**src/rtl/pulse_gen_pkg.sv**
```systemverilog
// Shared types and default sizes for the pulse-train stimulus generator.
package pulse_gen_pkg;
  localparam int DEF_WIDTH = 64;
  localparam int DEF_GAP_W = 16;

  typedef enum logic [1:0] {
    IDLE  = 2'd0,
    PULSE = 2'd1,
    GAP   = 2'd2,
    TRIG  = 2'd3
  } state_t;
endpackage

```
**src/rtl/pulse_train_gen.sv**
```systemverilog
// Emits N increment pulses spaced G+1 cycles apart, then one trigger pulse,
// to drive the increment/trigger interface of the event counter.
module pulse_train_gen
  import pulse_gen_pkg::*;
#(
  parameter int WIDTH = DEF_WIDTH,
  parameter int GAP_W = DEF_GAP_W
) (
  input  logic             clk,
  input  logic             rst,
  input  logic             start,
  input  logic [WIDTH-1:0] count,
  input  logic [GAP_W-1:0] gap,
  input  logic             abort,
  output logic             ready,
  output logic             increment,
  output logic             trigger,
  output logic             busy
);

  state_t             state, state_nx;
  logic [WIDTH-1:0]   remaining, remaining_nx;
  logic [GAP_W-1:0]   gap_reg, gap_reg_nx;
  logic [GAP_W-1:0]   gap_cnt, gap_cnt_nx;

  always_ff @(posedge clk) begin
    if (rst) begin
      state     <= IDLE;
      remaining <= '0;
      gap_reg   <= '0;
      gap_cnt   <= '0;
    end else begin
      state     <= state_nx;
      remaining <= remaining_nx;
      gap_reg   <= gap_reg_nx;
      gap_cnt   <= gap_cnt_nx;
    end
  end

  // PULSE is only ever entered with remaining >= 1, so the decrement cannot wrap.
  always_comb begin
    state_nx     = state;
    remaining_nx = remaining;
    gap_reg_nx   = gap_reg;
    gap_cnt_nx   = gap_cnt;
    unique case (state)
      IDLE: begin
        if (start) begin
          remaining_nx = count;
          gap_reg_nx   = gap;
          state_nx     = (count == '0) ? TRIG : PULSE;
        end
      end
      PULSE: begin
        remaining_nx = remaining - 1'b1;
        if (abort)                 state_nx = IDLE;
        else if (gap_reg != '0) begin
          state_nx   = GAP;
          gap_cnt_nx = gap_reg;
        end
        else if (remaining == WIDTH'(1)) state_nx = TRIG;
        else                       state_nx = PULSE;
      end
      GAP: begin
        gap_cnt_nx = gap_cnt - 1'b1;
        if (abort)                         state_nx = IDLE;
        else if (gap_cnt <= GAP_W'(1))     state_nx = (remaining == '0) ? TRIG : PULSE;
      end
      TRIG: state_nx = IDLE;
      default: state_nx = IDLE;
    endcase
  end

  // Pulses decode straight from the state register, so they are glitch-free and exclusive.
  assign increment = (state == PULSE);
  assign trigger   = (state == TRIG);
  assign busy      = (state != IDLE);
  assign ready     = (state == IDLE) && !rst;

endmodule

```
**config.mk**
```make
export PLATFORM = ihp-sg13g2
export DESIGN_NAME = pulse_train_gen
export DESIGN_NICKNAME = d
export VERILOG_FILES = /design/src/rtl/pulse_gen_pkg.sv /design/src/rtl/pulse_train_gen.sv
export SDC_FILE = /design/constraint.sdc
export NUM_CORES = 1
export LEC_CHECK = 0
export ABC_AREA = 1
export CAP_MARGIN = 20
export CORE_MARGIN = 20
export CORE_UTILIZATION = 40
export CTS_CLUSTER_SIZE = 8
export DETAILED_ROUTE_END_ITERATION = 7
export DONT_BUFFER_PORTS = 1
export GPL_TIMING_DRIVEN = 0
export SYNTH_ARGS = -nofsm -noshare
export SYNTH_HDL_FRONTEND = slang
export SYNTH_SLANG_ARGS = --single-unit
export TNS_END_PERCENT = 10
```
**constraint.sdc**
```tcl
create_clock -name clk -period 2.3 [get_ports clk]
set_input_delay 0.46 -clock clk [delete_from_list [all_inputs] [get_ports clk]]
set_output_delay 0.46 -clock clk [all_outputs]
set_load 0.1 [all_outputs]
```
Yosys cells after proc, flatten, opt, wreduce, memory -nomap -nowiden
Cells that the tools add are included.
W data, S select, Z words.
{ "op_classes": {"reduce_logical": 13, "addsub": 2, "n_lt_le_gt_ge": 1, "eq_ne": 8, "muxes": 14} }
{ "op_table": {"columns": ["cell", "n"], "rows": [
  ["$logic_not A64 Y1", 2],
  ["$pmux W64 S2", 1],
  ["$eq A64 B1 Y1 const B", 1],
  ["$mux W64", 1],
  ["$sub A64 B1 Y64 const B", 1],
  ["$mux W16", 2],
  ["$pmux W16 S2", 1],
  ["$le A16 B1 Y1 const B", 1],
  ["$mux W2", 8],
  ["$reduce_bool A16 Y1", 1],
  ["$sub A16 B1 Y16 const B", 1],
  ["$pmux W2 S4", 1],
  ["$reduce_and A2 Y1", 3],
  ["$reduce_bool A2 Y1", 3],
  ["$eq A2 B2 Y1 const B", 2],
  ["$ne A2 B2 Y1 const B", 2],
  ["$ne A3 B3 Y1 const B", 1],
  ["$reduce_and A3 Y1", 1],
  ["$eq A2 B1 Y1 const B", 1],
  ["$logic_not A2 Y1", 1],
  ["$ne A2 B1 Y1 const B", 1],
  ["$logic_and A1 B1 Y1", 1],
  ["$logic_not A1 Y1", 1]
]} }
{ "word_totals": {"inputBits": 84, "reg_bits": 98} }

Longest topological paths before layout
Gate-level depths: netlist of the first run.
{ "logic_depth": {"depth_word": 5, "mapped_depth": 14, "ltp_nobuf": 14} }

Worst setup path before layout of the first run
OpenSTA, ideal clock, no wires.
{ "synth_timing": {"kind": "input to output", "start": "input port rst", "end": "output port ready", "path_stages": 4, "required_ns": 1.840, "path_slack_ns": 0.399, "arrival_time_ns": 1.441, "n_path_buf": 3, "cell_sequence": "buf_1 -> buf_1 -> buf_1 -> nor2_1"} }
{ "synth_between": {"elab_chain_cells": 2} }
{ "synth_lines": {"columns": ["item", "line", "rtl"], "rows": [
  ["from (decl)", "pulse_train_gen.sv:10", "input logic rst,"],
  ["$logic_not A1 Y1", "pulse_train_gen.sv:78", "assign ready = (state == IDLE) && !rst;"],
  ["$logic_and A1 B1 Y1", "pulse_train_gen.sv:78", null],
  ["to (decl)", "pulse_train_gen.sv:15", "output logic ready,"]
]} }
Every way passes these cells.

Worst setup path in the final report of the first run
{ "layout_timing": {"start": "register state[0]", "end": "output port increment"} }
{ "layout_between": {"elab_chain_cells": 1} }
{ "layout_lines": {"columns": ["item", "line", "rtl"], "rows": [
  ["from (decl)", "pulse_train_gen.sv:21", "state_t state, state_nx;"],
  ["from (signal assigned)", "pulse_train_gen.sv:33", "state <= state_nx;"],
  ["$eq A2 B1 Y1", "pulse_train_gen.sv:75", "assign increment = (state == PULSE);"],
  ["to (decl)", "pulse_train_gen.sv:16", "output logic increment,"]
]} }
Every way passes these cells.

==> metrics.yaml, run 1 <==
sta:
  finalCritPeriodShare: 0.944
  finalHoldViolations: 0
  drv_fanout: 1
  min_period_ps: 2170
  fmax_ghz: 0.460
  max_slew.worst_pin.slew_ps: 440
  tns_ps: 0
  rsz0062_at_grt: "true"
  setup_viol: 0
  drv_slew: 0
  relSlewSlack: 0.825
  skew_ps: 14.3
detailed_routing:
  drt-total-wl_um: 29600
  viasPerCell: 6.02
  drt_iter0_drc: 478
  ant_nets: 0
  dr.pass1.iters: 4
  detail_route.wl_per_cell_um: 26.5
  remaining_drc_errors: 0
  vias: 6722
synthesis:
  synth_area_leader_cell: "dfrbpq_1"
  synthCells: 944
  synth_common_cells: "nand2_1, a21oi_1, inv_1, dfrbpq_1, o21ai_1"
  yosys_register_bits: 98
  synthFlopType: "dfrbpq_1"
  yosys.area.top_type_share: 0.407
  synth_area_leaders: "dfrbpq_1, nand2_1, a21oi_1, o21ai_1, inv_1"
  synth_compound_gate_area_share: 0.192
  ys_warn_count: 1
  netlist_area_mm2: 0.0118
  synth_comb_area_leader: "simple AND/OR/NAND/NOR gates"
  muxShareOfSynthArea: 0
  synth_cell_types: 33
  synth.most_common_cell: "nand2_1"
  yosysSeqAreaShare: 0.407
  synthXorXnorAreaFrac: 0.00123
  syn-mean-instance-area_um2: 12.5
  synth_simple_gate_area_share: 0.312
global_routing:
  grt_overflow: 0
  grt_pass1_vias: 6596
  grt_pass1_wl_um: 44700
  antenna_found_initial: 0
  grt_max_degree: 17
  track_usage: 0.0883
critical_path:
  cp-end-kind: "output port"
  r2r_start: "state[0]"
  cp-start-kind: "flop"
  cp_max_fo: 8
  rrSetupSlack_ps: 140
  worstRegToRegCells: 16
  critical_path_class: "reg2out"
  arrival_ps: 1710
  crit_required_ps: 1840
  timing.rr.end: "gap_cnt[7]"
power:
  sequentialPowerShare: 0.480
  p_leak_nw: 971
  internal_power_mw: 4.27
  p_sw_mw: 1.69
  power.density_mw_per_mm2: 435
  ir_drop_v: 0.00962
  combinationalPowerShare: 0.251
  fin_total_pwr_mw: 5.96
  switching_share: 0.283
  pwr-share-clk: 0.269
clock_network:
  clockBufferDepth: 2
  h-tree-depth: 4
  hold_buffers: 0
  cts.sinks: 98
  insertion_delay_ps: 310
  cts-buffers-inserted: 17
  clk_pin_slew_ps: 30
  cts-root-buf: "buf_8"
  cts_tree: "built"
run:
  cap_violations: 0
final_layout:
  multi_input_area_mm2: 0.00598
  largest_reg_flops: 64
  fillCellCount: 1760
  antenna_cells: 0
  drive_gt1_frac: 0.0565
  area_delta_synth_final_pct: 16.0
  design_area_mm2: 0.0137
  regArea_mm2: 0.00480
  final_nets: 1188
worst_hold_path:
  hold_depth: 2
  worstHoldStart: "gap[0]"
  hp-class: "in2reg"
  holdPathEnd: "gap_reg[0]"
die:
  dieArea_mm2: 0.0449
  rows: 44
  fp.coreArea_mm2: 0.0285
  io_pins: 88
  fp.dieH_um: 212
  n_tap_cell: 0
  die_x_um: 212
  start_util: 0.414
placed_design:
  port_buffers: 0
  routabilityCongestion: 0.521
  dpl-instance-area_mm2: 0.0128
  dpl.hpwl_um: 24400
outcome:
  violations: "fanout limit"
  status: "finished with violations"
## power groups by stage
stage | Sequential (mW) | Clock (mW) | Combinational (mW)
2_1_floorplan | 2.83 | 0 | 1.05
3_3_place_gp | 2.87 | 0 | 1.37
3_5_place_dp | 2.88 | 0 | 1.45
4_1_cts | 2.86 | 1.63 | 1.47
5_1_grt | 2.89 | 1.69 | 1.66
6_report | 2.86 | 1.60 | 1.49
## metrics by stage
stage	hold WS (ps)	instances	utilization	worst slack (ps)
after floorplan	276	1041	-	399
after detailed placement	298	1084	0.450	-108
final	296	1116	0.481	128
after global routing	276	1116	0.481	0.654
after CTS	274	1115	0.480	1.76
after global placement	294	1041	0.439	-16.1
## repair_timing
action / CTS / global route
resized for setup: 6 / 5
setup buffers: 0 / 0
endpoints found under the setup margin: 4 / 8
## cells by family after synthesis
group,after synthesis
other,1
XOR/XNOR,1
AND/OR/NAND/NOR,436
flip-flops,98
AO/OA/AOI/OAI,241
buffers and inverters,167
## cell type report
cell class | count | share of cell area
inverter | 120 | 0.0487
multi-input combinational | 678 | 0.437
clock inverter | 14 | 0.00556
timing repair buffer | 44 | 0.0246
sequential | 98 | 0.351
clock buffer | 17 | 0.0547
tie | 98 | 0.0519
buffer | 47 | 0.0272
## critical path, cell delays in order, from the launching register on
cell and delay, ps:
dfrbpq_1 170, buf_4 110, inv_2 80, nor2_1 70, buf_2 80, buf_1 180
buf_1 200, buf_2 180, buf_1 160, buf_8 160
## routing by layer
layer   wire [um]  global-route usage
Metal2      14800               0.213
Metal3      13200               0.143
Metal4       1550             0.00474
Metal5         56                   0
## how the worst max path moves through the flow
stage / startpoint / end / slack (ps) / depth (start not counted)
global placement: state[0] / ready / -20 / 4
global route: state[0] / gap_cnt[7] / 0.7 / 16
floorplan: rst / ready / 400 / 4
CTS: state[0] / gap_cnt[7] / 2 / 16
detailed placement: rst / ready / -110 / 6
finish: state[0] / increment / 130 / 9
## cell usage in the layout, fill, tap and decap left out
master	Yosys	final
nand2_1	180	179
a21oi_1	134	134
inv_1	116	128
dfrbpq_1	98	98
tiehi	1	98
o21ai_1	86	86
buf_1	41	83
nor2_1	71	67
nand3_1	56	56
nor4_1	24	24
nand2b_1	22	22
nor3_1	21	21
nor2_2	12	16
buf_16	0	16
nor2b_1	13	13
nand4_1	10	10
nand3b_1	9	9
a221oi_1	7	7
a22oi_1	6	6
inv_2	3	5
buf_2	4	5
nand2_2	4	5
a21o_1	5	5
nor3_2	3	3
a21oi_2	3	3
buf_8	1	3
nand2b_2	3	3
and3_1	3	3
nor2b_2	2	2
and2_1	2	2
buf_4	1	1
inv_4	1	1
or2_1	1	1
xor2_1	1	1
No activity file was read; power rests on OpenSTA's default activity.
==> inputs of run 2 (changes only) <==
--- a/config.mk
+++ b/config.mk
@@ -5,8 +5,8 @@
 export SDC_FILE = /design/constraint.sdc
 export NUM_CORES = 1
 export LEC_CHECK = 0
-export ABC_AREA = 1
 export CAP_MARGIN = 20
+export CORE_ASPECT_RATIO = 0.75
 export CORE_MARGIN = 20
 export CORE_UTILIZATION = 40
 export CTS_CLUSTER_SIZE = 8
==> run 2 against run 1 <==
Effect of this change: the flow still finishes with violations (fanout limit); sequential power is 23% higher; non-clock buffer count grew 22; via count grew 0.31%; clock skew decreased by 7.5 ps; critical path type is now in2out; critical endpoint is now ready.
==> metrics.yaml, run 2 <==
synthesis:
  yosys_register_bits: 98  # unchanged
  syn-mean-instance-area_um2: 14.0  # +12%
  synth_common_cells: "o21ai_1, dfrbpq_1, a21oi_1, nand2_1, nor2_1"
  ys_warn_count: 1  # unchanged
  synth_cell_types: 32  # -3.0%
  synthCells: 812  # -14%
  synth_area_leaders: "dfrbpq_1, o21ai_1, a21oi_1, nand2_1, nor2_1"
  yosys.area.top_type_share: 0.422  # +0.0150
  yosysSeqAreaShare: 0.422  # +0.0150
  netlist_area_mm2: 0.0114  # -3.5%
  synth_area_leader_cell: "dfrbpq_1"
  synth.most_common_cell: "o21ai_1"
  synthFlopType: "dfrbpq_1"
power:
  fin_total_pwr_mw: 8.23  # +38%
  p_leak_nw: 911  # -6.1%
  pwr-share-clk: 0.197  # -0.072
  sequentialPowerShare: 0.427  # -0.053
  p_sw_mw: 3.00  # +78%
  ir_drop_v: 0.00671  # -30%
  power.density_mw_per_mm2: 616  # +42%
  switching_share: 0.365  # +0.0811
  combinationalPowerShare: 0.376  # +0.125
  internal_power_mw: 5.23  # +23%
die:
  fp.coreArea_mm2: 0.0272  # -4.6%
  start_util: 0.419  # +0.00457
  rows: 37  # -16%
  dieArea_mm2: 0.0437  # -2.6%
  die_x_um: 235  # +11%
  io_pins: 88  # unchanged
  n_tap_cell: 0  # unchanged
  fp.dieH_um: 186  # -12%
critical_path:
  timing.rr.end: "remaining[62]"
  cp_max_fo: 8  # unchanged
  rrSetupSlack_ps: 120  # -20 ps
  cp-start-kind: "input pin"
  critPathLaunch: "rst"
  critical_path_class: "in2out"
  worstRegToRegCells: 12  # -4
  path_cells: "buf_1 -> buf_1 -> buf_1 -> buf_1 -> buf_1 -> buf_1 -> nor2_2"
  cp-end-kind: "output port"
  arrival_ps: 1750  # +40 ps
  crit_family: "buffers and inverters"
  crit_buf_inv: 6  # -2
  crit_slowest_cell: "nor2_2"
  worstSetupEndpoint: "ready"
  cpPeakStageDelay_ps: 390  # +190 ps
  path_common_cell: "buf_1"
  crit_required_ps: 1840  # about the same
  r2r_start: "state[1]"
  path_depth: 7  # -2
outcome:
  violations: "fanout limit"
  status: "finished with violations"
placed_design:
  routabilityCongestion: 0.569  # +9.4%
  pre_cts_ws_ps: -497  # -388 ps
  dpl.hpwl_um: 28600  # +17%
  port_buffers: 0  # unchanged
detailed_routing:
  detail_route.wl_per_cell_um: 35.4  # +33%
  vias: 6743  # +0.31%
  drt-total-wl_um: 35100  # +19%
  metal2Wirelength_um: 14300  # -2.8%
  metal4WireLength_um: 1760  # +13%
  viasPerCell: 6.79  # +13%
  metal3_length_um: 18700  # +41%
  dr.pass1.iters: 5  # +1
  ant_nets: 0  # unchanged
  remaining_drc_errors: 0  # unchanged
  drt_iter0_drc: 486  # +1.7%
sta:
  rsz0062_at_grt: "false"
  min_period_ps: 2210  # +34.3 ps
  drv_fanout: 1  # unchanged
  finalHoldViolations: 0  # unchanged
  fmax_ghz: 0.453  # -1.6%
  drv_slew: 0  # unchanged
  finalWorstSetupSlack_ps: 93.7  # -34.3 ps
  relSlewSlack: 0.660  # -0.165
  setup_viol: 0  # unchanged
  skew_ps: 6.81  # -7.53 ps
  finalCritPeriodShare: 0.959  # +0.0149
  max_slew.worst_pin.slew_ps: 853  # +414 ps
clock_network:
  cts-buffers-inserted: 17  # unchanged
  h-tree-depth: 4  # unchanged
  hold_buffers: 0  # unchanged
  cts.sinks: 98  # unchanged
  cts-root-buf: "buf_8"
  insertion_delay_ps: 300  # about the same
  cts_tree: "built"
  clockBufferDepth: 2  # unchanged
  clk_pin_slew_ps: 30  # about the same
global_routing:
  grt_max_degree: 17  # unchanged
  grt_pass1_vias: 6658  # +0.94%
  grt_pass1_wl_um: 50600  # +13%
  antenna_found_initial: 0  # unchanged
  grt_overflow: 0  # unchanged
  track_usage: 0.107  # +0.0182
run:
  cap_violations: 0  # unchanged
final_layout:
  fillCellCount: 1653  # -6.1%
  final_cell_mix: "o21ai_1, buf_1, dfrbpq_1, tiehi, a21oi_1"
  antenna_cells: 0  # unchanged
  final_nets: 1065  # -10%
  largest_reg_flops: 64  # unchanged
  drive_gt1_frac: 0.0413  # -0.0152
  final_common_cell: "o21ai_1"
  area_delta_synth_final_pct: 17.3
worst_hold_path:
  hp-class: "in2reg"
-- run 2: worst min path at each step --
stage	startpoint	to	slack, ps	cells past startpoint
5_1_grt	gap[8]	gap_reg[8]	230	2
3_3_place_gp	remaining[48]	remaining[48]	290	2
3_5_place_dp	remaining[48]	remaining[48]	300	2
4_1_cts	gap[6]	gap_reg[6]	240	2
2_1_floorplan	remaining[48]	remaining[48]	280	2
6_report	gap[6]	gap_reg[6]	260	2
-- run 2: what timing repair did --
item                       CTS  global route
resized for setup            7             9
setup endpoints to repair    4            14
setup buffers                0             1
pin swaps                    2             5
-- run 2: cell type report --
type | count | area, um^2 | area share
Multi-Input combinational cell | 622 | 5970 | 0.447
Sequential cell | 98 | 4800 | 0.360
Clock buffer | 17 | 749 | 0.0561
Tie cell | 98 | 711 | 0.0533
Buffer | 60 | 450 | 0.0337
Timing Repair Buffer | 53 | 425 | 0.0318
Inverter | 31 | 171 | 0.0128
Clock inverter | 14 | 76.2 | 0.00571
-- run 2: routing by layer --
layer	up-vias	part of all wire	track usage
Metal5	-	0.011	0.000953
Metal3	279	0.53	0.208
Metal2	3166	0.41	0.212
Metal4	32	0.050	0.00552
Metal1	3266	-	-
-- run 2: kinds of logic after synthesis --
logic type	synth area share
AOI/OAI and AO/OA	0.209
xor gates and xnor gates	0.00765
buffers and inverters	0.0542
DFF	0.422
muxes	0.00637
other	0.000637
and+or+nand+nor	0.300
-- run 2: through the flow --
step           hold slack, ps   util  instance area [um^2]  TNS [ps]  instances
5_1_grt                   233  0.491                 13400         0        993
6_report                  261  0.491                 13400         0        993
4_1_cts                   242  0.490                 13300         0        992
3_3_place_gp              292  0.445                 12100      -335        909
3_5_place_dp              299  0.459                 12500      -497        961
2_1_floorplan             275      -                 12100         0        909
-- run 2: power by group through the flow --
stage,Combinational [mW],Clock [mW],Sequential [mW]
6_report,3.09,1.62,3.51
3_5_place_dp,2.93,0,3.52
3_3_place_gp,2.72,0,3.51
2_1_floorplan,1.97,0,3.41
4_1_cts,2.96,1.64,3.50
5_1_grt,3.32,1.70,3.56
==> inputs of run 3 (changes only) <==
--- a/config.mk
+++ b/config.mk
@@ -5,14 +5,15 @@
 export SDC_FILE = /design/constraint.sdc
 export NUM_CORES = 1
 export LEC_CHECK = 0
+export BUFFER_PORTS_ARGS = -buffer_cell sg13g2_buf_1
 export CAP_MARGIN = 20
 export CORE_ASPECT_RATIO = 0.75
 export CORE_MARGIN = 20
 export CORE_UTILIZATION = 40
 export CTS_CLUSTER_SIZE = 8
 export DETAILED_ROUTE_END_ITERATION = 7
-export DONT_BUFFER_PORTS = 1
 export GPL_TIMING_DRIVEN = 0
+export SKIP_CTS_REPAIR_TIMING = 1
 export SYNTH_ARGS = -nofsm -noshare
 export SYNTH_HDL_FRONTEND = slang
 export SYNTH_SLANG_ARGS = --single-unit
==> run 3 against run 2 <==
Effect of this change: the run still ends with fanout limit unresolved; core utilization rose by 2.3 points; combinational power rose by 3%; first-iteration DRC count rose by 15%; clock-buffer cell count did not move; non-clock buffer count rose by 88; sequential power barely moved; design area rose by 4.7%; critical endpoint is now remaining[20].
==> metrics.yaml, run 3 (same netlist as run 2, synthesis figures left out) <==
final_layout:
  final_nets: 1153  # +8.3%
  final_core_util: 0.514  # +0.0231
  stdcell_count: 1081  # +8.9%
  final_cell_mix: "buf_1, o21ai_1, dfrbpq_1, tiehi"
  area_delta_synth_final_pct: 22.8
  final_common_cell: "buf_1"
  drive_gt1_frac: 0.0342  # -0.00706
  fillCellCount: 1631  # -1.3%
  antenna_cells: 0  # unchanged
  largest_reg_flops: 64  # unchanged
clock_network:
  cts.sinks: 98  # unchanged
  cts-buffers-inserted: 17  # unchanged
  cts-root-buf: "buf_8"
  h-tree-depth: 4  # unchanged
  cts_tree: "built"
  insertion_delay_ps: 300  # about the same
  clk_pin_slew_ps: 30  # about the same
  clockBufferDepth: 2  # unchanged
power:
  switching_share: 0.367  # +0.00280
  p_sw_mw: 3.05  # +1.7%
  ir_drop_v: 0.0171  # +160%
  sequentialPowerShare: 0.423  # -0.004
  combinationalPowerShare: 0.382  # +0.006
  power.density_mw_per_mm2: 594  # -3.6%
  pwr-share-clk: 0.195  # -0.002
  p_leak_nw: 878  # -3.6%
  fin_total_pwr_mw: 8.31  # +0.91%
  internal_power_mw: 5.25  # +0.47%
worst_hold_path:
  holdPathEnd: "remaining[48]"
  hold_depth: 2  # unchanged
  worstHoldStart: "remaining[48]"
  hp-class: "reg2reg"
sta:
  fmax_ghz: 0.454  # +0.18%
  max_slew.worst_pin.slew_ps: 499  # -354 ps
  drv_slew: 0  # unchanged
  drv_fanout: 1  # unchanged
  setup_viol: 0  # unchanged
  skew_ps: 2.78  # -4.03 ps
  finalCritPeriodShare: 0.958  # -0.00173
  finalHoldViolations: 0  # unchanged
  min_period_ps: 2200  # -3.98 ps
  finalWorstSetupSlack_ps: 97.6  # +3.98 ps
  relSlewSlack: 0.801  # +0.141
  rsz0062_at_grt: "false"
detailed_routing:
  ant_nets: 0  # unchanged
  drt-total-wl_um: 35600  # +1.4%
  viasPerCell: 6.56  # -3.4%
  vias: 7088  # +5.1%
  metal3_length_um: 18700  # about the same
  remaining_drc_errors: 0  # unchanged
  drt_iter0_drc: 557  # +15%
  detail_route.wl_per_cell_um: 32.9  # -6.9%
  highest_layer: "Metal5"
  metal4WireLength_um: 1870  # +6.4%
  metal2Wirelength_um: 14500  # +1.1%
  dr.pass1.iters: 5  # unchanged
placed_design:
  pre_cts_ws_ps: -150  # +347 ps
  port_buffers: 86  # +86
  place_inst: 1047  # +8.9%
  routabilityCongestion: 0.554  # -2.7%
  dpl.hpwl_um: 29100  # +1.6%
die:
  rows: 37  # unchanged
  fp.coreArea_mm2: 0.0272  # unchanged
  io_pins: 88  # unchanged
  start_util: 0.419  # unchanged
  die_x_um: 235  # unchanged
  fp.dieH_um: 186  # unchanged
  dieArea_mm2: 0.0437  # unchanged
  n_tap_cell: 0  # unchanged
global_routing:
  track_usage: 0.109  # +0.00218
  grt_max_degree: 17  # unchanged
  grt_pass1_wl_um: 52100  # +2.9%
  grt_overflow: 0  # unchanged
  grt_pass1_vias: 7229  # +8.6%
  antenna_found_initial: 0  # unchanged
critical_path:
  cp-start-kind: "flop"
  arrival_ps: 2350  # +600 ps
  crit_required_ps: 2450  # +610 ps
  r2r_start: "state[1]"
  timing.rr.end: "remaining[20]"
  cp-end-kind: "flop"
  rrSetupSlack_ps: 100  # -20 ps
  cp_max_fo: 8  # unchanged
  worstRegToRegCells: 12  # unchanged
  critical_path_class: "reg2reg"
outcome:
  violations: "fanout limit"
  status: "finished with violations"
run:
  cap_violations: 0  # unchanged
run 3: cell count changes in the layout (fill, tap and decap cells not counted):
| cell | before | now |
|---|---|---|
| nand2_2 | 1 | 0 |
| inv_2 | 1 | 0 |
| nand2_1 | 74 | 75 |
| inv_1 | 44 | 45 |
| nor2_1 | 69 | 70 |
| buf_2 | 9 | 8 |
| buf_1 | 100 | 189 |
| nor2_2 | 3 | 2 |
run 3: final cells by class:
class / instances / area (um^2) / share of cell area
buffer: 60 / 450 / 0.0322
clock buffer: 17 / 749 / 0.0536
clock inverter: 14 / 76.2 / 0.00545
inverter: 31 / 169 / 0.0121
multi-input combinational: 622 / 5960 / 0.427
sequential: 98 / 4800 / 0.343
tie: 98 / 711 / 0.0509
timing repair buffer: 141 / 1060 / 0.0759
run 3: worst max-delay path: stages (launching register included):
cell and delay, ps:
dfrbpq_1 170, buf_1 100, buf_2 160, nand2b_1 150
buf_1 130, buf_1 210, nand2_1 70, buf_1 110
buf_1 240, buf_1 210, buf_1 270, o21ai_1 100
a221oi_1 110
run 3: stage by stage:
| step | instance area (um^2) | hold WS (ps) | setup TNS [ps] |
|---|---|---|---|
| 2_1_floorplan | 12100 | 275 | 0 |
| 3_3_place_gp | 12700 | 295 | 0 |
| 3_5_place_dp | 13100 | 299 | -189 |
| 4_1_cts | 13900 | 301 | -548 |
| 5_1_grt | 14000 | 302 | 0 |
| 6_report | 14000 | 309 | 0 |
run 3: metal layers:
layer | vias to the layer above | GRT usage
Metal2 | 3283 | 0.215
Metal1 | 3447 | -
Metal5 | - | 0.00199
Metal3 | 320 | 0.213
Metal4 | 38 | 0.00378
run 3: worst max-delay path by stage:
stage	slack, ps	start	depth (start not counted)	end
3_3_place_gp	80	count[21]	7	state[1]
2_1_floorplan	50	state[1]	4	ready
6_report	100	state[1]	12	remaining[20]
3_5_place_dp	-150	state[1]	9	increment
4_1_cts	-510	state[1]	9	increment
5_1_grt	20	state[1]	12	remaining[50]
run 3: power groups by stage:
stage                     clock network, mW  registers [mW]  logic, mW
after floorplan                           0            3.41       1.97
after global placement                    0            3.51       2.79
after global routing                   1.70            3.56       3.41
after CTS                              1.63            3.50       3.04
after detailed placement                  0            3.52       3.02
final                                  1.62            3.52       3.17
